Note: the PDK is modified. The flow below ran on ASAP7 with modified .lib files, in which the cells' delays, pin capacitances and power were randomly rescaled. The results are therefore not those of the original ASAP7. The other PDK files (.lef, .gds, wire RC) are unchanged.

## config.mk

```make
export PLATFORM = asap7
export DESIGN_NAME = pc_sequencer
export DESIGN_NICKNAME = d
export VERILOG_FILES = /design/src/rtl/pc_sequencer.sv
export SDC_FILE = /design/constraint.sdc
export NUM_CORES = 1
export LEC_CHECK = 0
export ABC_AREA = 1
export ABC_CLOCK_PERIOD_IN_PS = 964
export BUFFER_PORTS_ARGS = -buffer_cell BUFx4_ASAP7_75t_R
export CORE_MARGIN = 2.5
export CORE_UTILIZATION = 45
export CORNER = WC
export DETAILED_ROUTE_END_ITERATION = 8
export HOLD_SLACK_MARGIN = 2.0
export PLACE_DENSITY = 0.74
export SKIP_LAST_GASP = 1
export SLEW_MARGIN = 0
export SYNTH_ARGS = -nofsm -noshare
export SYNTH_HDL_FRONTEND = slang
export SYNTH_SLANG_ARGS = --single-unit
export WC_NLDM_LIB_FILES = /design/modified/asap7sc7p5t_AO_RVT_SS_nldm_211120.lib /design/modified/asap7sc7p5t_INVBUF_RVT_SS_nldm_220122.lib /design/modified/asap7sc7p5t_OA_RVT_SS_nldm_211120.lib /design/modified/asap7sc7p5t_SIMPLE_RVT_SS_nldm_211120.lib /design/modified/asap7sc7p5t_SEQ_RVT_SS_nldm_220123.lib
```

## constraint.sdc

```tcl
# times in ps, capacitances in fF
create_clock -name i_clk -period 964 [get_ports i_clk]
set_clock_uncertainty 5 [all_clocks]
set_input_delay 96.4 -clock i_clk [delete_from_list [all_inputs] [get_ports i_clk]]
set_output_delay 96.4 -clock i_clk [all_outputs]
set_load 3 [all_outputs]
```

## src/rtl/pc_sequencer.sv

```systemverilog
// Run/halt/step controller for the program counter: issues the one-cycle fetch
// increment pulse from a programmable prescaler and stops on an address breakpoint.
module pc_sequencer #(
  parameter int ADDR_WIDTH = 8,
  parameter int DIV_WIDTH  = 32
) (
  input  logic                  i_clk,
  input  logic                  i_rst_n,
  input  logic                  i_run,
  input  logic                  i_halt,
  input  logic                  i_step,
  input  logic [DIV_WIDTH-1:0]  i_divisor,
  input  logic                  i_bp_enable,
  input  logic [ADDR_WIDTH-1:0] i_bp_addr,
  output logic                  o_inc,
  output logic [ADDR_WIDTH-1:0] o_addr,
  output logic [1:0]            o_state,
  output logic                  o_break
);

  typedef enum logic [1:0] {
    ST_HALT  = 2'd0,
    ST_RUN   = 2'd1,
    ST_STEP  = 2'd2,
    ST_BREAK = 2'd3
  } state_e;

  localparam logic [ADDR_WIDTH-1:0] ADDR_ONE = {{(ADDR_WIDTH-1){1'b0}}, 1'b1};
  localparam logic [DIV_WIDTH-1:0]  DIV_ONE  = {{(DIV_WIDTH-1){1'b0}}, 1'b1};

  state_e                state_q, state_d;
  logic                  run_prev_q, run_prev_d;
  logic                  step_prev_q, step_prev_d;
  logic                  run_edge_q, run_edge_d;
  logic                  step_edge_q, step_edge_d;
  logic [DIV_WIDTH-1:0]  presc_q, presc_d;
  logic                  inc_q, inc_d;
  logic [ADDR_WIDTH-1:0] addr_q, addr_d;
  logic                  break_q, break_d;
  logic                  fire_s;
  logic                  bp_hit_s;

  // Edge history, address tracking and breakpoint compare
  always_comb begin
    run_prev_d  = i_run;
    step_prev_d = i_step;
    run_edge_d  = i_run & ~run_prev_q;
    step_edge_d = i_step & ~step_prev_q;
    addr_d      = inc_q ? (addr_q + ADDR_ONE) : addr_q;
    fire_s      = (presc_q >= i_divisor);
    // addr_d is the address seen while the new pulse is high; the pulse fetches addr_d+1
    bp_hit_s    = i_bp_enable && ((addr_d + ADDR_ONE) == i_bp_addr);
  end

  // Next-state and registered-output logic
  always_comb begin
    state_d = state_q;
    presc_d = '0;
    inc_d   = 1'b0;
    case (state_q)
      ST_HALT: begin
        if (i_halt) begin
          state_d = ST_HALT;
        end else if (run_edge_q) begin
          state_d = ST_RUN;
        end else if (step_edge_q) begin
          state_d = ST_STEP;
          inc_d   = 1'b1;
        end else begin
          state_d = ST_HALT;
        end
      end
      ST_RUN: begin
        if (i_halt) begin
          state_d = ST_HALT;
        end else if (fire_s) begin
          inc_d   = 1'b1;
          state_d = bp_hit_s ? ST_BREAK : ST_RUN;
        end else begin
          presc_d = presc_q + DIV_ONE;
          state_d = ST_RUN;
        end
      end
      ST_STEP: begin
        state_d = ST_HALT;
      end
      ST_BREAK: begin
        if (i_halt) begin
          state_d = ST_HALT;
        end else if (run_edge_q) begin
          state_d = ST_RUN;
        end else if (step_edge_q) begin
          state_d = ST_STEP;
          inc_d   = 1'b1;
        end else begin
          state_d = ST_BREAK;
        end
      end
      default: begin
        state_d = ST_HALT;
      end
    endcase
    break_d = (state_d == ST_BREAK);
  end

  // State and output registers
  always_ff @(posedge i_clk or negedge i_rst_n) begin
    if (!i_rst_n) begin
      state_q     <= ST_HALT;
      run_prev_q  <= 1'b0;
      step_prev_q <= 1'b0;
      run_edge_q  <= 1'b0;
      step_edge_q <= 1'b0;
      presc_q     <= '0;
      inc_q       <= 1'b0;
      addr_q      <= '0;
      break_q     <= 1'b0;
    end else begin
      state_q     <= state_d;
      run_prev_q  <= run_prev_d;
      step_prev_q <= step_prev_d;
      run_edge_q  <= run_edge_d;
      step_edge_q <= step_edge_d;
      presc_q     <= presc_d;
      inc_q       <= inc_d;
      addr_q      <= addr_d;
      break_q     <= break_d;
    end
  end

  assign o_inc   = inc_q;
  assign o_addr  = addr_q;
  assign o_state = state_q;
  assign o_break = break_q;

endmodule

```

## asap7_excerpts/config.mk

```make
# From asap7/config.mk (excerpt)
# The design's config.mk overrides what is set with ?=.
export DONT_USE_CELLS          = *x1p*_ASAP7* *xp*_ASAP7*
export DONT_USE_CELLS          += SDF* ICG*
export MIN_ROUTING_LAYER       ?= M2
export MIN_CLK_ROUTING_LAYER   ?= M4
export MAX_ROUTING_LAYER       ?= M7
```

## asap7_excerpts/tech.lef

```lef
# From asap7/lef/asap7_tech_1x_201209.lef (excerpt)
LAYER M2
  TYPE ROUTING ;
  DIRECTION HORIZONTAL ;
  WIDTH 0.018 ;
  PITCH 0.045 0.036 ;
END M2
LAYER M3
  TYPE ROUTING ;
  DIRECTION VERTICAL ;
  PITCH 0.036 ;
  WIDTH 0.018 ;
END M3
LAYER M4
  TYPE ROUTING ;
  DIRECTION HORIZONTAL ;
  PITCH 0.048 ;
  WIDTH 0.024 ;
END M4
LAYER M5
  TYPE ROUTING ;
  DIRECTION VERTICAL ;
  PITCH 0.048 ;
  WIDTH 0.024 ;
END M5
LAYER M6
  TYPE ROUTING ;
  DIRECTION HORIZONTAL ;
  PITCH 0.064 ;
  WIDTH 0.032 ;
END M6
LAYER M7
  TYPE ROUTING ;
  DIRECTION VERTICAL ;
  PITCH 0.064 ;
  WIDTH 0.032 ;
  TYPE ROUTING ;
  DIRECTION VERTICAL ;
END M7
# From asap7/lef/asap7sc7p5t_28_R_1x_220121a.lef (excerpt)
SITE asap7sc7p5t
  CLASS CORE ;
  SIZE 0.054 BY 0.270 ;
END asap7sc7p5t
```

## asap7_excerpts/setRC.tcl

```tcl
# From asap7/setRC.tcl (excerpt)
# kohm/um and fF/um, for estimates until the routed wires are extracted.
set_layer_rc -layer M2 -resistance 4.62311E-02 -capacitance 1.84542E-01
set_layer_rc -layer M3 -resistance 3.63251E-02 -capacitance 1.53955E-01
set_layer_rc -layer M4 -resistance 2.03083E-02 -capacitance 1.89434E-01
set_layer_rc -layer M5 -resistance 1.93005E-02 -capacitance 1.71593E-01
set_layer_rc -layer M6 -resistance 1.18619E-02 -capacitance 1.76146E-01
set_layer_rc -layer M7 -resistance 1.25311E-02 -capacitance 1.47030E-01
set_wire_rc -signal -resistance 3.23151E-02 -capacitance 1.73323E-01
set_wire_rc -clock -resistance 5.13971E-02 -capacitance 1.44549E-01
```

## asap7_excerpts/modified/cells.lib

```liberty
/* modified .lib (not the original values) */
/* Excerpt of the modified library that the flow read. It holds, for a selection of cell families,
   the type with the most total area after synthesis of run 1. It also covers part of the worst
   setup path after layout of run 1. Some of that path's arcs have their delay table, with only the
   index points near the path's slews and loads. Of an arc's conditions, only those that set its
   delay on the path are kept. The other tables are samples, cut to their first index points. Units
   and nominal conditions, the same in each file, are given once. Other cells, attributes and tables
   are omitted. */
/* /design/modified/asap7sc7p5t_AO_RVT_SS_nldm_211120.lib (modified) */
library (asap7sc7p5t_AO_RVT_SS_nldm_211120) {
  delay_model : table_lookup;
  capacitive_load_unit (1,ff);
  leakage_power_unit : "1pW";
  time_unit : "1ps";
  voltage_unit : "1V";
  input_threshold_pct_fall : 50;
  input_threshold_pct_rise : 50;
  nom_voltage : 0.63;
  output_threshold_pct_fall : 50;
  output_threshold_pct_rise : 50;
  slew_lower_threshold_pct_fall : 10;
  slew_lower_threshold_pct_rise : 10;
  slew_upper_threshold_pct_fall : 90;
  slew_upper_threshold_pct_rise : 90;
  lu_table_template (delay_template_7x7_x1) {
    variable_1 : input_net_transition;
    variable_2 : total_output_net_capacitance;
  }
  cell (AOI21x1_ASAP7_75t_R) {
    area : 0.11664;
    leakage_power () {
      value : 2025.82;
    }
    pin (Y) {
      direction : output;
      function : "(!A1 * !B) + (!A2 * !B)";
      timing () {
        related_pin : "B";
        timing_sense : negative_unate;
        timing_type : combinational;
        when : "(A1 * !A2)";
        cell_rise (delay_template_7x7_x1) {
          index_1 ("20, 40");
          index_2 ("0.36, 0.72");
          values ( \
            "21.1623, 24.1542", \
            "26.5489, 30.4977" \
          );
        }
      }
    }
    pin (A1) {
      direction : input;
      capacitance : 0.9368;
      rise_capacitance : 0.928937;
      fall_capacitance : 0.9368;
    }
    pin (A2) {
      direction : input;
      capacitance : 0.80567;
      rise_capacitance : 0.80567;
      fall_capacitance : 0.803624;
    }
    pin (B) {
      direction : input;
      capacitance : 0.970378;
      rise_capacitance : 0.970378;
      fall_capacitance : 0.968458;
    }
  }
}
/* /design/modified/asap7sc7p5t_INVBUF_RVT_SS_nldm_220122.lib (modified) */
library (asap7sc7p5t_INVBUF_RVT_SS_nldm_211120) {
  lu_table_template (delay_template_7x7_x1) {
    variable_1 : input_net_transition;
    variable_2 : total_output_net_capacitance;
  }
  cell (BUFx2_ASAP7_75t_R) {
    area : 0.0729;
    leakage_power () {
      value : 2866.57;
    }
    pin (Y) {
      direction : output;
      function : "A";
      timing () {
        related_pin : "A";
        timing_sense : positive_unate;
        timing_type : combinational;
        cell_rise (delay_template_7x7_x1) {
          index_1 ("5, 10, 20");
          index_2 ("1.44, 2.88");
          values ( \
            "20.9901, 25.5461", \
            "22.6216, 27.198", \
            "25.7114, 30.2465" \
          );
        }
      }
    }
    pin (A) {
      direction : input;
      capacitance : 0.42546;
      rise_capacitance : 0.42546;
      fall_capacitance : 0.425355;
    }
  }
  cell (INVx1_ASAP7_75t_R) {
    area : 0.04374;
    leakage_power () {
      value : 601.084;
    }
    pin (Y) {
      direction : output;
      function : "!A";
    }
    pin (A) {
      direction : input;
      capacitance : 0.4688;
      rise_capacitance : 0.4688;
      fall_capacitance : 0.468271;
    }
  }
  cell (INVx5_ASAP7_75t_R) {
    area : 0.10206;
    pin (Y) {
      direction : output;
      function : "!A";
      timing () {
        related_pin : "A";
        timing_sense : negative_unate;
        timing_type : combinational;
        cell_rise (delay_template_7x7_x1) {
          index_1 ("40, 80, 160");
          index_2 ("2.88, 5.76, 11.52");
          values ( \
            "29.1936, 39.003, 53.7544", \
            "38.162, 51.6715, 72.5469", \
            "49.6057, 68.5845, 97.3265" \
          );
        }
      }
    }
    pin (A) {
      direction : input;
      capacitance : 2.18521;
      rise_capacitance : 2.18521;
      fall_capacitance : 2.1829;
    }
  }
}
/* /design/modified/asap7sc7p5t_OA_RVT_SS_nldm_211120.lib (modified) */
library (asap7sc7p5t_OA_RVT_SS_nldm_211120) {
  lu_table_template (delay_template_7x7_x1) {
    variable_1 : input_net_transition;
    variable_2 : total_output_net_capacitance;
  }
  cell (OAI21x1_ASAP7_75t_R) {
    area : 0.11664;
    leakage_power () {
      value : 2902;
    }
    pin (Y) {
      direction : output;
      function : "(!A1 * !A2) + (!B)";
      timing () {
        related_pin : "A2";
        timing_sense : negative_unate;
        timing_type : combinational;
        cell_fall (delay_template_7x7_x1) {
          index_1 ("20, 40, 80, 160");
          index_2 ("0.72, 1.44");
          values ( \
            "13.7269, 16.79", \
            "17.3747, 20.9108", \
            "22.6636, 27.269", \
            "29.6984, 35.9971" \
          );
        }
      }
    }
    pin (A1) {
      direction : input;
      capacitance : 0.81231;
      rise_capacitance : 0.81231;
      fall_capacitance : 0.804599;
    }
    pin (A2) {
      direction : input;
      capacitance : 0.69075;
      rise_capacitance : 0.69075;
      fall_capacitance : 0.689274;
    }
    pin (B) {
      direction : input;
      capacitance : 0.922372;
      rise_capacitance : 0.921646;
      fall_capacitance : 0.922372;
    }
  }
}
/* /design/modified/asap7sc7p5t_SIMPLE_RVT_SS_nldm_211120.lib (modified) */
library (asap7sc7p5t_SIMPLE_RVT_SS_nldm_211120) {
  lu_table_template (delay_template_7x7_x1) {
    variable_1 : input_net_transition;
    variable_2 : total_output_net_capacitance;
  }
  power_lut_template (power_template_7x7_x1) {
    variable_1 : input_transition_time;
    variable_2 : total_output_net_capacitance;
  }
  cell (AND3x1_ASAP7_75t_R) {
    area : 0.08748;
    leakage_power () {
      value : 1839.52;
    }
    pin (Y) {
      direction : output;
      function : "(A * B * C)";
      timing () {
        related_pin : "A";
        timing_sense : positive_unate;
        timing_type : combinational;
        cell_rise (delay_template_7x7_x1) {
          index_1 ("5, 10");
          index_2 ("0.72, 1.44");
          values ( \
            "36.8938, 43.6053", \
            "38.2864, 44.9584" \
          );
        }
      }
    }
    pin (A) {
      direction : input;
      capacitance : 0.400528;
      rise_capacitance : 0.399344;
      fall_capacitance : 0.400528;
    }
    pin (B) {
      direction : input;
      capacitance : 0.373127;
      rise_capacitance : 0.373127;
      fall_capacitance : 0.366448;
    }
    pin (C) {
      direction : input;
      capacitance : 0.37255;
      rise_capacitance : 0.37255;
      fall_capacitance : 0.364581;
    }
  }
  cell (NAND2x1_ASAP7_75t_R) {
    area : 0.08748;
    leakage_power () {
      value : 1213.68;
    }
    pin (Y) {
      direction : output;
      function : "(!A) + (!B)";
      internal_power () {
        related_pin : "B";
        rise_power (power_template_7x7_x1) {
          index_1 ("5, 10");
          index_2 ("0.72, 1.44, 2.88");
          values ( \
            "0.204381, 0.210774, 0.215424", \
            "0.195987, 0.203991, 0.209535" \
          );
        }
      }
    }
    pin (A) {
      direction : input;
      capacitance : 0.693674;
      rise_capacitance : 0.693674;
      fall_capacitance : 0.669315;
    }
    pin (B) {
      direction : input;
      capacitance : 0.693333;
      rise_capacitance : 0.693264;
      fall_capacitance : 0.693333;
    }
  }
  cell (NAND3x2_ASAP7_75t_R) {
    area : 0.2916;
    pin (Y) {
      direction : output;
      function : "(!A) + (!B) + (!C)";
      timing () {
        related_pin : "A";
        timing_sense : negative_unate;
        timing_type : combinational;
        cell_rise (delay_template_7x7_x1) {
          index_1 ("40, 80, 160");
          index_2 ("2.88, 5.76");
          values ( \
            "32.2121, 41.9511", \
            "42.9094, 55.9078", \
            "57.906, 75.8704" \
          );
        }
      }
    }
    pin (A) {
      direction : input;
      capacitance : 1.85043;
      rise_capacitance : 1.84814;
      fall_capacitance : 1.85043;
    }
    pin (B) {
      direction : input;
      capacitance : 1.80695;
      rise_capacitance : 1.80695;
      fall_capacitance : 1.74173;
    }
    pin (C) {
      direction : input;
      capacitance : 1.6547;
      rise_capacitance : 1.6547;
      fall_capacitance : 1.57765;
    }
  }
  cell (NOR2x1_ASAP7_75t_R) {
    area : 0.08748;
    leakage_power () {
      value : 1420.16;
    }
    pin (Y) {
      direction : output;
      function : "(!A * !B)";
    }
    pin (A) {
      direction : input;
      capacitance : 0.911999;
      rise_capacitance : 0.885699;
      fall_capacitance : 0.911999;
    }
    pin (B) {
      direction : input;
      capacitance : 0.926984;
      rise_capacitance : 0.926984;
      fall_capacitance : 0.925313;
    }
  }
  cell (NOR2x2_ASAP7_75t_R) {
    area : 0.1458;
    pin (Y) {
      direction : output;
      function : "(!A * !B)";
      timing () {
        related_pin : "B";
        timing_sense : negative_unate;
        timing_type : combinational;
        cell_fall (delay_template_7x7_x1) {
          index_1 ("40, 80, 160, 320");
          index_2 ("1.44, 2.88, 5.76, 11.52");
          values ( \
            "21.1793, 26.5103, 34.7812, 49.1486", \
            "28.6275, 36.0701, 47.4944, 64.7344", \
            "39.3704, 49.6773, 65.6488, 89.486", \
            "55.1977, 68.8862, 91.1211, 123.639" \
          );
        }
      }
    }
    pin (A) {
      direction : input;
      capacitance : 1.75583;
      rise_capacitance : 1.70578;
      fall_capacitance : 1.75583;
    }
    pin (B) {
      direction : input;
      capacitance : 1.8694;
      rise_capacitance : 1.8694;
      fall_capacitance : 1.86696;
    }
  }
  cell (OR3x1_ASAP7_75t_R) {
    area : 0.08748;
    leakage_power () {
      value : 1622.35;
    }
    pin (Y) {
      direction : output;
      function : "(A) + (B) + (C)";
      timing () {
        related_pin : "A";
        timing_sense : positive_unate;
        timing_type : combinational;
        cell_rise (delay_template_7x7_x1) {
          index_1 ("5, 10, 20");
          index_2 ("0.72, 1.44");
          values ( \
            "28.6837, 35.9503", \
            "31.284, 38.5864", \
            "36.4698, 43.7334" \
          );
        }
      }
    }
    pin (A) {
      direction : input;
      capacitance : 0.378934;
      rise_capacitance : 0.378934;
      fall_capacitance : 0.378423;
    }
    pin (B) {
      direction : input;
      capacitance : 0.352523;
      rise_capacitance : 0.347973;
      fall_capacitance : 0.352523;
    }
    pin (C) {
      direction : input;
      capacitance : 0.352883;
      rise_capacitance : 0.346718;
      fall_capacitance : 0.352883;
    }
  }
  cell (TIEHIx1_ASAP7_75t_R) {
    area : 0.04374;
    leakage_power () {
      value : 0.914101;
    }
    pin (H) {
      direction : output;
      function : "1";
    }
  }
  cell (XOR2x2_ASAP7_75t_R) {
    area : 0.16038;
    leakage_power () {
      value : 2402.82;
    }
    pin (Y) {
      direction : output;
      function : "(A * !B) + (!A * B)";
      timing () {
        related_pin : "A";
        timing_sense : positive_unate;
        timing_type : combinational;
        when : "!B";
        cell_rise (delay_template_7x7_x1) {
          index_1 ("5, 10, 20");
          index_2 ("1.44, 2.88, 5.76");
          values ( \
            "32.7206, 38.7684, 49.1889", \
            "34.1634, 40.1983, 50.6114", \
            "36.6488, 42.6835, 53.0798" \
          );
        }
      }
      internal_power () {
        related_pin : "B";
        when : "!A";
        rise_power (power_template_7x7_x1) {
          index_1 ("5, 10");
          index_2 ("1.44, 2.88, 5.76");
          values ( \
            "0.247328, 0.254893, 0.263395", \
            "0.24581, 0.25307, 0.261642" \
          );
        }
      }
    }
    pin (A) {
      direction : input;
      capacitance : 0.813365;
      rise_capacitance : 0.752167;
      fall_capacitance : 0.813365;
    }
    pin (B) {
      direction : input;
      capacitance : 0.86511;
      rise_capacitance : 0.86511;
      fall_capacitance : 0.857426;
    }
  }
}
/* /design/modified/asap7sc7p5t_SEQ_RVT_SS_nldm_220123.lib (modified) */
library (asap7sc7p5t_SEQ_RVT_SS_nldm_220123) {
  lu_table_template (delay_template_7x7) {
    variable_1 : input_net_transition;
    variable_2 : total_output_net_capacitance;
  }
  power_lut_template (passive_power_template_7x1) {
    variable_1 : input_transition_time;
  }
  cell (DFFASRHQNx1_ASAP7_75t_R) {
    area : 0.37908;
    leakage_power () {
      value : 3724.08;
    }
    pin (QN) {
      direction : output;
      function : "IQN";
      timing () {
        related_pin : "CLK";
        timing_sense : non_unate;
        timing_type : rising_edge;
        cell_rise (delay_template_7x7) {
          index_1 ("10, 20, 40");
          index_2 ("5.76, 11.52");
          values ( \
            "180.575, 238.381", \
            "186.129, 243.929", \
            "196.451, 254.343" \
          );
        }
      }
    }
    pin (CLK) {
      direction : input;
      capacitance : 0.394924;
      rise_capacitance : 0.394924;
      fall_capacitance : 0.39439;
      internal_power () {
        when : "(!D * !RESETN * !SETN * !QN)";
        rise_power (passive_power_template_7x1) {
          index_1 ("5, 10");
          values ( \
            "0.193164, 0.191733" \
          );
        }
      }
    }
    pin (D) {
      direction : input;
      capacitance : 0.480308;
      rise_capacitance : 0.480308;
      fall_capacitance : 0.474741;
    }
    pin (RESETN) {
      direction : input;
      capacitance : 0.640663;
      rise_capacitance : 0.640663;
      fall_capacitance : 0.63797;
    }
    pin (SETN) {
      direction : input;
      capacitance : 0.934033;
      rise_capacitance : 0.934033;
      fall_capacitance : 0.933569;
    }
    ff (IQN,IQNN) {
      clear : "!SETN";
      clocked_on : "CLK";
      next_state : "!D";
      preset : "!RESETN";
    }
  }
}
```

# results with the modified .lib
; Word level (Yosys, flattened, before mapping)
; Index checks and enable logic that the tools add are counted.
[word_totals]
regBits = 48
input_bits = 46
out_inout_bits = 12
elab_cells = 45
[classes]
addsub = 3
magnitude_cmp = 1
n_eq_ne = 5
n_mux = 20
n_bitwise = 4
n_reduce_logical = 3
[op_table]
columns = operator, n
row1 = $mux W32, 3
row2 = $add A32 B1 Y32 const B, 1
row3 = $ge A32 B32 Y1, 1
row4 = $add A8 B1 Y8 const B, 2
row5 = $mux W2, 8
row6 = $eq A8 B8 Y1, 1
row7 = $mux W8, 1
row8 = $pmux W2 S4, 1
row9 = $eq A2 B2 Y1 const B, 3
row10 = $mux W1, 6
row11 = $and A1 B1 Y1, 2
row12 = $eq A2 B1 Y1 const B, 1
row13 = $logic_not A2 Y1, 1
row14 = $not A1 Y1, 2
row15 = $pmux W1 S2, 1
row16 = $reduce_or A2 Y1, 1
row17 = $logic_and A1 B1 Y1, 1

; Depth between registers and ports, before layout
; Gate-level depths: netlist of run 1.
[depth]
depth_word = 10
depth_mapped = 15
depth_no_buf = 14

; Worst setup path after synthesis of run 1
; Ideal clock, no wire load.
[synth_timing]
path_kind = register -> register
startpoint = register addr_q[1] (netlist: o_addr[1])
endpoint = register break_q (netlist: o_break)
arrival_time_ps = 548.5
t_required_ps = 907.6
setup_slack_ps = 359.1
stages_incl_launch_ff = 14
n_path_buf = 0
period_less_slack_ps = 604.9
path_cell_list = DFFASRHQNx1 -> INVx5 -> NAND2x2 -> OAI21x1 -> NAND2x2 -> NOR2x2 -> AND2x4 -> NAND2x2 -> NOR2x1 -> NAND2x1 -> NAND3x1 -> OAI21x1 -> NAND2x2 -> INVx3
[synth_via]
elab_chain_len = 10
[synth_lines]
columns = element, line_no
row1 = "start, declared", 38  ; logic [ADDR_WIDTH-1:0] addr_q, addr_d;
row2 = "start signal, assigned", 126  ; addr_q <= addr_d;
row3 = $add A8 B1 Y8, 49  ; addr_d = inc_q ? (addr_q + ADDR_ONE) : addr_q;
row4 = $mux W8 *, 49
row5 = $add A8 B1 Y8 *, 52  ; bp_hit_s = i_bp_enable && ((addr_d + ADDR_ONE) == i_bp_addr);
row6 = $eq A8 B8 Y1 *, 52
row7 = $logic_and A1 B1 Y1 *, 52
row8 = $mux W2 *, 78  ; state_d = bp_hit_s ? ST_BREAK : ST_RUN;
row9 = $mux W2 *, 76  ; end else if (fire_s) begin
row10 = $mux W2 *, 74  ; if (i_halt) begin
row11 = $pmux W2 S4 *, 60  ; case (state_q)
row12 = via state_d[1], 31  ; state_e state_q, state_d;
row13 = $eq A2 B2 Y1 *, 103  ; break_d = (state_d == ST_BREAK);
row14 = via break_d, 39  ; logic break_q, break_d;
row15 = "end signal, assigned", 127  ; break_q <= break_d;
row16 = "end, declared", 39
; Mark *: on every way through the listed nets, which the timed path passes. The rest lies on a longest branch.

; Final worst setup path of run 1
[layout_timing]
startpoint = register presc_q[2]
endpoint = register presc_q[27]
[layout_via]
elab_chain_len = 4
elab_cells_between_ends = 5
cone_classes = add/sub: 1 / order compare: 1 / mux: 3
[layout_lines]
columns = element, line_no
row1 = "start, declared", 36  ; logic [DIV_WIDTH-1:0] presc_q, presc_d;
row2 = "start signal, assigned", 124  ; presc_q <= presc_d;
row3 = $add A32 B1 Y32 or $ge A32 B32 Y1 (tied branches), "80, 50"
row4 = $mux W32 *, 76
row5 = $mux W32 *, 74
row6 = $mux W32 *, 60
row7 = via presc_d[27], 36
; Marked as above.

; The excerpt's cells in the synthesized netlist of run 1
[synth_cells_by_type]
columns = cell, n, area_um2
row1 = DFFASRHQNx1, 48, 18.196
row2 = NAND2x1, 82, 7.173
row3 = XOR2x2, 32, 5.132
row4 = NOR2x1, 51, 4.461
row5 = OAI21x1, 33, 3.849
row6 = BUFx2, 32, 2.333
row7 = INVx1, 53, 2.318
row8 = AND3x1, 22, 1.925
row9 = NAND3x2, 5, 1.458
row10 = AOI21x1, 11, 1.283
row11 = NOR2x2, 4, 0.583
row12 = OR3x1, 5, 0.437
row13 = INVx5, 2, 0.204
row14 = TIEHIx1, 1, 0.044
row15 = other types (22), 86, 10.468
row16 = all cells, 467, 59.865

; Cell delays on the worst setup path of the routed design of run 1
; Extracted parasitics: loads include the wires, and delays are computed at the effective capacitance, not at the whole load.
[layout_launch]
path_kind = register -> register
launch_clock_arrival_ps = 68.5
[layout_path_arcs]
columns = cell, arc, edge_in_out, input_wire_delay_ps, in_slew_ps, output_load_fF, arc_delay_ps, out_arrival_ps
row1 = DFFASRHQNx1, CLK->QN, rise->rise, 0.0, 34.8, 6.00, 196.0, 264.4
row2 = NOR2x2, B->Y, rise->fall, 0.5, 158.3, 3.31, 51.6, 316.6
row3 = NAND3x2, B->Y, fall->rise, 0.3, 53.7, 3.42, 41.9, 358.8
row4 = NOR3x1, A->Y, rise->fall, 0.3, 56.1, 3.49, 44.9, 404.0
row5 = NAND3x2, A->Y, fall->rise, 0.4, 81.5, 3.21, 44.6, 449.0
row6 = NOR2x2, B->Y, rise->fall, 0.3, 58.5, 4.76, 36.8, 486.0
row7 = NAND3x2, A->Y, fall->rise, 1.0, 65.1, 5.13, 47.9, 535.0
row8 = NOR2x2, B->Y, rise->fall, 0.5, 60.4, 6.51, 43.1, 578.5
row9 = INVx5, A->Y, fall->rise, 0.7, 48.2, 5.56, 40.7, 619.8
row10 = OAI21x1, A2->Y, rise->fall, 0.3, 47.9, 1.04, 20.1, 640.3
row11 = AOI21x1, B->Y, fall->rise, 0.1, 31.5, 0.55, 26.2, 666.5
[layout_capture]
arrival_time_ps = 666.5
t_required_ps = 978.5
setup_slack_ps = 311.9

# results with the modified .lib
==> results.md, run 1 <==
* Peak supply drop at 0.000855 V
* CTS Sinks at 48
* Setup crit start kind: flop
* # placed instances at 616
* Worst rel slew slack at 0.454
* Setup bufs post-CTS at 0
* Pins Over Slew Limit at 0
* Post-synthesis cell area at 59.9 um^2
* Crit Path Class: flop to flop
* Die span in x at 16.5 um
* CTS clock-pin slew for the worst setup and hold paths at roughly 36 ps
* Number of routed nets with antenna violations at 0
* Setup TNS at 0 ps
* Clock Latency Late Sink at 70 ps
* Port bufs at 57
* Root Buffer: BUFx4
* Part of the cycle the worst path needs at 0.676
* Hold Crit Class: input pin to async pin
* Largest net degree at the start of global routing at 49
* Mean Syn Cell Area at between 0.1 and 0.15 um^2
* GRT Total Usage at 0.0454
* Floorplan die height at ~17 um
* Sequential group share of total power at 0.296
* Setup crit end kind: flop
* Die area at 273 um^2
* Routed vias at roughly 3800
* CTS tree: built
* Warnings, synthesis at 1
* # hold bufs at CTS at 0
* CP arrival at approximately 670 ps
* Initial core utilization at 0.472
* Flops & latches, synth at 48
* Distinct cells, synth at 36
* CTS Buffer Depth at 2
* Seq/Total Area, Yosys at 0.304
* Fraction of layout cells with a size suffix above 1 at 0.282
* PnR Total Power at 108 uW
* Vias in the first global route at ~3700
* Endpoints failing setup at 0
* M3 wire len at 488 um
* PwrDens at between 1500 and 2000 nW/um^2
* Max FO, Critical Path at 7
* RSZ-0062 raised after global routing: false
* Gate power share at 0.389
* Nets at 587
* TritonCTS Buffers at 5
* Syn Inst Count at 467
* Rows at 41
* Fin cells at 624
* P&R area growth vs syn at 14.1%
* Status: finished clean
* Core area at 127 um^2
* Setup ws final at 312 ps
* Final-report hold violation count at 0
* # DRC at 0
* Fin Hold WS at between 6 and 7 ps
* DR WL/cell at 1.63 um
* PostCTS Resize Cnt at 0
* Routed vias/inst at 6.05
* First-pass detailed-route iteration total at 3
* Routed WL at 1010 um
* M2 Wirelength at 383 um
* P_int at 69.4 uW
* DR WL M4 at 74 um
* Total global routing overflow at 0
* Top Ports at 58
* Slew of the pin with the lowest slew margin at 175 ps
* Max-Cap Viols at 0
* Fmax at 1530 MHz
* Pleak at 0.810 uW
* Worst Path Required at 978 ps
* Setup slack after placement at 316 ps
* Switch Pwr at 37.8 uW
* Min Tclk post-route at roughly 650 ps
* Switching part of the total power at 0.350
* N_diodes at 0
* Placer Congestion at 0.524
* H-tree levels at 2
* 1st-iter DRT viols at 63
* Clock power frac at 0.315
* First-pass GRT wire length at 1680 um
* Post-DP HPWL at approximately 870 um
Yosys cell counts, drive strengths merged:
cell / count / share of area
OR5: 1 / 0.0019
NOR3: 4 / 0.013
TIEHI: 1 / 0.00073
BUF: 38 / 0.051
XOR2: 33 / 0.089
OA21: 6 / 0.010
OA22: 3 / 0.0073
OAI21: 33 / 0.064
AND3: 22 / 0.032
OA211: 1 / 0.0019
OAI22: 7 / 0.017
AO21: 3 / 0.0044
OR2: 1 / 0.0015
AOI211: 2 / 0.0058
AOI22: 2 / 0.0049
AOI21: 11 / 0.021
NOR2: 55 / 0.084
NAND3: 18 / 0.059
DFFASRHQN: 48 / 0.30
AND4: 1 / 0.0017
OR3: 5 / 0.0073
AND2: 15 / 0.023
NAND2: 89 / 0.14
INV: 65 / 0.053
OR4: 3 / 0.0051
path summary, 6_finish.rpt:
check	slack, ps	cells after the start	endpoint	startpoint
worst max-delay path	312	10	presc_q[27]$_DFF_PN0_	presc_q[2]$_DFF_PN0_
worst min-delay path	7	1	presc_q[16]$_DFF_PN0_	i_rst_n
worst max register to register	312	10	presc_q[27]$_DFF_PN0_	presc_q[2]$_DFF_PN0_
worst min register to register	123	1	run_edge_q$_DFF_PN0_	run_prev_q$_DFF_PN0_
max in group asynchronous	888	1	step_prev_q$_DFF_PN0_	i_rst_n
min in group i_clk	15	1	run_prev_q$_DFF_PN0_	i_run
routing by layer:
| layer | vias to the layer above | part of all wire | track usage |
|---|---|---|---|
| M7 | - | 0 | 0 |
| M6 | 0 | 0 | 0 |
| M5 | 0 | 0.066 | 0.0202 |
| M4 | 31 | 0.073 | 0.0149 |
| M3 | 155 | 0.48 | 0.0890 |
| M2 | 2059 | 0.38 | 0.0974 |
| M1 | 1531 | - | - |
metrics by stage:
| stage | utilization | area [um^2] |
|---|---|---|
| after detailed placement | 0.530 | 67.2 |
| after global routing | 0.539 | 68.3 |
| after CTS | 0.539 | 68.3 |
| after global placement | 0.530 | 67.2 |
| after floorplan | - | 61.9 |
| final | 0.539 | 68.3 |
power by group through the flow:
stage	clock network (uW)	logic (uW)	registers, uW
4_1_cts	34.3	42.4	32.0
3_3_place_gp	0	41.8	32.6
2_1_floorplan	0	32.9	31.2
5_1_grt	35.8	44.4	32.2
6_report	34.0	42.0	31.9
3_5_place_dp	0	42.3	32.7
cell type report:
type / count / area (um^2)
fillers: 690 / 58.4
multi-input cells: 315 / 35.4
flip-flops and latches: 48 / 18.2
repair buffers: 58 / 5.90
inverters: 65 / 3.16
well taps: 82 / 2.39
tie cells: 48 / 2.10
clock buffers: 6 / 0.948
clock inverters: 2 / 0.160
cells by family (layout without fill, tap and decap cells):
logic type / after synthesis / after routing / share of synthesized area
AOI/OAI and AO/OA: 68 / 68 / 0.137
DFF: 48 / 48 / 0.304
buffers and inverters: 103 / 131 / 0.104
other: 1 / 48 / 0.000731
and+or+nand+nor: 214 / 214 / 0.366
xor gates and xnor gates: 33 / 33 / 0.0887
critical path, cell delays in order (launching register included):
cell and delay, ps:
DFFASRHQNx1 196, NOR2x2 52, NAND3x2 42, NOR3x1 45, NAND3x2 45, NOR2x2 37
NAND3x2 48, NOR2x2 43, INVx5 41, OAI21x1 20, AOI21x1 26
state kept, by name, indices dropped and copies added, names as in the netlist:
| signal | count |
|---|---|
| o_addr | 8 |
| run_prev_q | 1 |
| o_inc | 1 |
| o_state | 2 |
| presc_q | 32 |
| run_edge_q | 1 |
| step_prev_q | 1 |
| step_edge_q | 1 |
| o_break | 1 |
cell usage in the layout, fill, tap and decap left out, drive strengths merged, types with 2 or more instances in the layout:
master and count:
NAND2 89, TIEHI 48, AOI21 11, AO21 3, OR3 5, AND2 15, XOR2 33, NAND3 18
OA21 6, BUF 64, INV 67, AOI211 2, OR4 3, OA22 3, DFFASRHQN 48, NOR2 55
AND3 22, AOI22 2, OAI21 33, OAI22 7, NOR3 4
Note: power is estimated with default switching activity, not from simulation.
==> run 2: changes to the inputs <==
ABC_CLOCK_PERIOD_IN_PS = 600   (was 964)
clock period = 600 ps   (was 964 ps; I/O delays follow)
# results with the modified .lib
==> results.md, run 2 (synthesis results as in run 1) <==
* Number of routed nets with antenna violations at 0 (unchanged)
* CP max stage delay at 154 ps (-42 ps)
* Largest register FFs at 32 (unchanged)
* Die span in x at 16.5 um (unchanged)
* Placer Congestion at 0.526 (+0.40%)
* Nets at 632 (+7.7%)
* First-pass detailed-route iteration total at 3 (unchanged)
* TritonCTS Buffers at 5 (unchanged)
* 1st-iter DRT viols at 91 (+44%)
* Most frequent cells in the layout: NAND2x1 (82), BUFx4 (62), INVx1 (53)
* Pleak at 0.955 uW (+18%)
* CP Cell Sequence: NOR2x2 -> NAND3x2 -> NOR3x1 -> NAND3x2 -> NOR2x2 -> NAND3x2 -> NOR2x2 -> NAND2x2 -> OA21x2 -> AND2x2
* R2R Path End: presc_q[28]$_DFF_PN0_
* GR peak layer: M2
* Switching part of the total power at 0.347 (-0.00254)
* Post-DP HPWL at 919 um (+5.9%)
* Total global routing overflow at 0 (unchanged)
* Reg2Reg Setup Slack at 30 ps (-282 ps)
* Endpoints failing setup at 0 (unchanged)
* PwrDens at 2470 nW/um^2 (+56%)
* Pins Over Slew Limit at 0 (unchanged)
* Hold Crit Class: input pin to async pin
* Initial core utilization at 0.472 (unchanged)
* M4 usage at 0.0135 (-0.00141)
* Storage element area at 18.2 um^2 (unchanged)
* Slowest cell on the critical path: DFFASRHQNx1
* CP arrival at 596 ps (-70 ps)
* Floorplan die height at 16.5 um (unchanged)
* Gate power share at 0.432 (+0.043)
* Buf/Inv on CP at 0 (-1)
* Top Ports at 58 (unchanged)
* Status: finished clean
* H-tree levels at 2 (unchanged)
* Sequential group share of total power at 0.260 (-0.036)
* Max FO, Critical Path at 6 (-1)
* Root Buffer: BUFx4
* Part of the cycle the worst path needs at 0.950 (+0.274)
* GRT Total Usage at 0.0494 (+0.00400)
* Setup crit end kind: flop
* CP top delay family: simple AND/OR/NAND/NOR gates
* Die area at 273 um^2 (unchanged)
* CTS tree: built
* Max-Cap Viols at 0 (unchanged)
* R2R cell count at 10 (unchanged)
* CP Capture Point: presc_q[28]$_DFF_PN0_
* Rows at 41 (unchanged)
* M2 Use GR at 0.108 (+0.0109)
* Fillers at 701 (+1.6%)
* Worst rel slew slack at 0.541 (+0.0876)
* Min Tclk post-route at 570 ps (-81.9 ps)
* Crit path from: presc_q[3]$_DFF_PN0_
* Setup TNS at 0 ps (unchanged)
* CTS clock-pin slew for the worst setup and hold paths at 32 ps (-4 ps)
* Footprint of the multi-input gates at 35.4 um^2 (unchanged)
* Routed vias at 3907 (+3.5%)
* Worst Path Required at 626 ps (-352 ps)
* Core area at 127 um^2 (unchanged)
* R2R Path Start: presc_q[3]$_DFF_PN0_
* M3 Use GR at 0.101 (+0.0115)
* DR WL/cell at 1.62 um (-0.20%)
* P&R area growth vs syn at 20.7%
* RSZ-0062 raised after global routing: false
* P_int at 115 uW (+66%)
* CTS Sinks at 48 (unchanged)
* Clock power frac at 0.308 (-0.007)
* Vias in the first global route at 3874 (+3.7%)
* Port bufs at 57 (unchanged)
* Fmax at 1750 MHz (+14%)
* Clock Latency Late Sink at 71 ps (about the same)
* Fraction of layout cells with a size suffix above 1 at 0.337 (+0.0550)
* Slew of the pin with the lowest slew margin at 147 ps (-28.0 ps)
* Routed vias/inst at 5.84 (-3.5%)
* Crit Path Class: flop to flop
* Routed WL at 1090 um (+7.0%)
* CTS Buffer Depth at 2 (unchanged)
* Peak supply drop at 0.00118 V (+38%)
* N_diodes at 0 (unchanged)
* # DRC at 0 (unchanged)
* Fin Hold WS at 10.4 ps (+3.85 ps)
* Switch Pwr at 62.0 uW (+64%)
* Register name with the most flops: presc_q
* Final-report hold violation count at 0 (unchanged)
* Setup crit start kind: flop
* Largest net degree at the start of global routing at 47 (-4.1%)
* Commonest non-fill, non-tap cell in the layout: NAND2x1
* First-pass GRT wire length at 1810 um (+7.3%)
* CP Depth at 10 (unchanged)
==> run 2: cell count changes in the layout (fill, tap and decap cells not counted) <==
| cell | previous run | this run |
|---|---|---|
| BUFx2 | 0 | 7 |
| BUFx6f | 0 | 2 |
| BUFx3 | 1 | 37 |
==> run 2: worst min path at each step <==
stage / startpoint / endpoint / slack, ps / depth (start not counted)
floorplan: i_rst_n / o_addr[0]$_DFF_PN0_ / 13 / 0
global placement: i_step / step_prev_q$_DFF_PN0_ / 62 / 1
detailed placement: i_step / step_prev_q$_DFF_PN0_ / 62 / 1
CTS: i_rst_n / presc_q[2]$_DFF_PN0_ / 9 / 4
global route: i_rst_n / presc_q[2]$_DFF_PN0_ / 8 / 4
finish: i_rst_n / presc_q[3]$_DFF_PN0_ / 10 / 4
==> run 2: stage by stage <==
step / cells / instance area, um^2 / utilization / setup WS [ps] / total power (uW)
final: 669 / 72.2 / 0.570 / 29.8 / 178
after global routing: 669 / 72.2 / 0.570 / 0.979 / 186
after CTS: 665 / 71.9 / 0.567 / 12.5 / 180
after detailed placement: 649 / 70.1 / 0.553 / 14.1 / 124
after global placement: 649 / 70.1 / 0.553 / 21.8 / 123
after floorplan: 514 / 61.9 / - / 0.0497 / 103
==> run 2: what timing repair did <==
item | in CTS | in global routing
setup buffers | 0 | 4
endpoints found under the hold margin | 50 | 0
hold buffers | 8 | 0
setup endpoints to repair | 0 | 9
==> run 2: worst register-to-register path, stage delays in order (launching register included) <==
cell and delay, ps:
DFFASRHQNx1 154, NOR2x2 42, NAND3x2 39, NOR3x1 44
NAND3x2 36, NOR2x2 34, NAND3x2 39, NOR2x2 43
NAND2x2 32, OA21x2 34, AND2x2 30
==> run 2: power by group through the flow <==
stage	registers, uW	logic, uW	clock network, uW
2_1_floorplan	50.1	52.5	0
3_3_place_gp	47.5	75.5	0
3_5_place_dp	47.6	76.6	0
4_1_cts	46.4	77.8	56.1
5_1_grt	46.5	81.0	58.4
6_report	46.4	77.1	54.9
==> run 2: cell type report <==
type | count | share of cell area
multi-input combinational | 315 | 0.490
sequential | 48 | 0.252
timing repair buffer | 103 | 0.136
inverter | 65 | 0.0438
tap | 82 | 0.0331
tie | 48 | 0.0291
clock buffer | 6 | 0.0131
clock inverter | 2 | 0.00222
==> run 2: metal layers <==
metal | vias up | wire (um)
M7 | - | 0
M6 | 0 | 0
M5 | 0 | 45
M4 | 45 | 64
M3 | 137 | 542
M2 | 2103 | 433
M1 | 1622 | -
==> run 3: changes to the inputs <==
PLACE_DENSITY = unset   (was 0.74)
PLACE_DENSITY_LB_ADDON = 0.2   (was unset)
# results with the modified .lib
==> results.md, run 3 (synthesis results as in run 1) <==
* Status: finished clean
* Fraction of layout cells with a size suffix above 1 at 0.338 (+0.000576)
* Commonest non-fill, non-tap cell in the layout: NAND2x1
* Routed vias at 3965 (+1.5%)
* Fin cells at 668 (-0.15%)
* # placed instances at 648 (-0.15%)
* Total global routing overflow at 0 (unchanged)
* CP top delay family: simple AND/OR/NAND/NOR gates
* Rows at 41 (unchanged)
* R2R Path End: presc_q[3]$_DFF_PN0_
* Fin Hold WS at 12.6 ps (+2.22 ps)
* Die area at 273 um^2 (unchanged)
* Setup crit start kind: flop
* Nets at 631 (-0.16%)
* Final-report hold violation count at 0 (unchanged)
* Most frequent cells in the layout: NAND2x1 (82), BUFx4 (62), INVx1 (52)
* Pleak at 0.937 uW (-1.9%)
* Largest register FFs at 32 (unchanged)
* Top Ports at 58 (unchanged)
* Slew of the pin with the lowest slew margin at 257 ps (+111 ps)
* Max-Cap Viols at 0 (unchanged)
* R2R Path Start: presc_q[16]$_DFF_PN0_
* CP max stage delay at 185 ps (+31 ps)
* Setup TNS at 0 ps (unchanged)
* Floorplan die height at 16.5 um (unchanged)
* Fmax at 1770 MHz (+0.69%)
* Largest net degree at the start of global routing at 46 (-2.1%)
* # DRC at 0 (unchanged)
* Initial core utilization at 0.472 (unchanged)
* Setup crit end kind: flop
* Crit path top cell by count: NOR2x1
* CP Depth at 12 (+2)
* Peak supply drop at 0.00115 V (-2.1%)
* TritonCTS Buffers at 5 (unchanged)
* Vias in the first global route at 3850 (-0.62%)
* First-pass detailed-route iteration total at 4 (+1)
* Min Tclk post-route at 566 ps (-3.92 ps)
* CTS Buffer Depth at 2 (unchanged)
* Clock Latency Late Sink at 71 ps (about the same)
* CP Cell Sequence: NOR2x1 -> NOR2x1 -> NAND2x1 -> NOR2x1 -> NAND2x1 -> NOR2x1 -> OAI21x1 -> NAND2x1 -> NOR2x1 -> BUFx6f -> INVx5 -> AOI211x1
* CP Capture Point: presc_q[3]$_DFF_PN0_
* R2R cell count at 12 (+2)
* First-pass GRT wire length at 1770 um (-2.0%)
* Pins Over Slew Limit at 0 (unchanged)
* Post-DP HPWL at 892 um (-2.9%)
* DR WL/cell at 1.59 um (-2.3%)
* CTS clock-pin slew for the worst setup and hold paths at 33 ps (about the same)
* Part of the cycle the worst path needs at 0.944 (-0.00653)
* CP arrival at 583 ps (-13 ps)
* Hold Crit Class: input pin to async pin
* Number of routed nets with antenna violations at 0 (unchanged)
* P&R area growth vs syn at 19.9%
* Worst Path Required at 617 ps (-9 ps)
* Die span in x at 16.5 um (unchanged)
* Core area at 127 um^2 (unchanged)
* Routed vias/inst at 5.94 (+1.6%)
* Worst rel slew slack at 0.196 (-0.346)
* 1st-iter DRT viols at 65 (-29%)
* Crit Path Class: flop to flop
* Buf/Inv on CP at 2 (+2)
* Port bufs at 57 (unchanged)
* CTS tree: built
* GRT Total Usage at 0.0482 (-0.00118)
* Max FO, Critical Path at 29 (+23)
* N_diodes at 0 (unchanged)
* PwrDens at 2270 nW/um^2 (-8.1%)
* Fillers at 689 (-1.7%)
* Reg2Reg Setup Slack at 34 ps (+4 ps)
* Register name with the most flops: presc_q
* H-tree levels at 2 (unchanged)
* Root Buffer: BUFx4
* Crit path from: presc_q[16]$_DFF_PN0_
* RSZ-0062 raised after global routing: false
* CTS Sinks at 48 (unchanged)
* Placer Congestion at 0.545 (+3.6%)
* Routed WL at 1060 um (-2.4%)
* Endpoints failing setup at 0 (unchanged)
* Slowest cell on the critical path: DFFASRHQNx1
## run 3: changes by cell type in the layout (fill, tap and decap cells not counted)
cell | before | now
BUFx24 | 1 | 0
INVx2 | 6 | 7
BUFx2 | 7 | 9
INVx1 | 53 | 52
BUFx3 | 37 | 36
INVx3 | 5 | 4
BUFx6f | 2 | 1
INVx5 | 2 | 3
## run 3: layout make-up
class,count,area (um^2),area share
multi-input combinational,315,35.4,0.494
tap,82,2.39,0.0333
clock inverter,2,0.160,0.00223
timing repair buffer,102,9.70,0.135
sequential,48,18.2,0.254
tie,48,2.10,0.0293
inverter,65,3.21,0.0447
clock buffer,6,0.583,0.00813
## run 3: per-stage QoR
step	power, uW	setup slack, ps	utilization	cell area, um^2
after floorplan	103	0.0497	-	61.9
after global placement	123	17.5	0.553	70.0
after detailed placement	124	11.9	0.553	70.0
after CTS	164	5.42	0.563	71.4
after global routing	170	0.116	0.566	71.8
final	163	33.7	0.566	71.8
## run 3: report_power, final
group	leakage (uW)	switching, uW	internal, uW
logic	0.836	36.9	38.9
registers	0.0844	1.64	44.6
clock network	0.0161	22.4	17.3
total	0.937	61.0	101
## run 3: how the worst min path moves through the flow
stage,start,to,slack [ps],cells after the start
2_1_floorplan,i_rst_n,o_addr[0]$_DFF_PN0_,13,0
3_3_place_gp,i_step,step_prev_q$_DFF_PN0_,62,1
3_5_place_dp,i_step,step_prev_q$_DFF_PN0_,62,1
4_1_cts,i_rst_n,presc_q[9]$_DFF_PN0_,10,4
5_1_grt,i_rst_n,presc_q[11]$_DFF_PN0_,10,4
6_report,i_rst_n,presc_q[11]$_DFF_PN0_,13,4
## run 3: metal layers
metal / wire length [um] / track usage
M7: 0 / 0
M6: 0 / 0
M5: 63 / 0.0222
M4: 66 / 0.0141
M3: 511 / 0.0938
M2: 417 / 0.105
## run 3: tightest hold or removal path: stages
cell	delay (ps)
BUFx2	16
BUFx2	19
BUFx2	19
BUFx4	32
## run 3: timing repair
item                       CTS  global route
hold buffers                 8             0
setup endpoints to repair    0            11
resized for setup            0             3
setup buffers                0             4
hold endpoints to repair    50             0
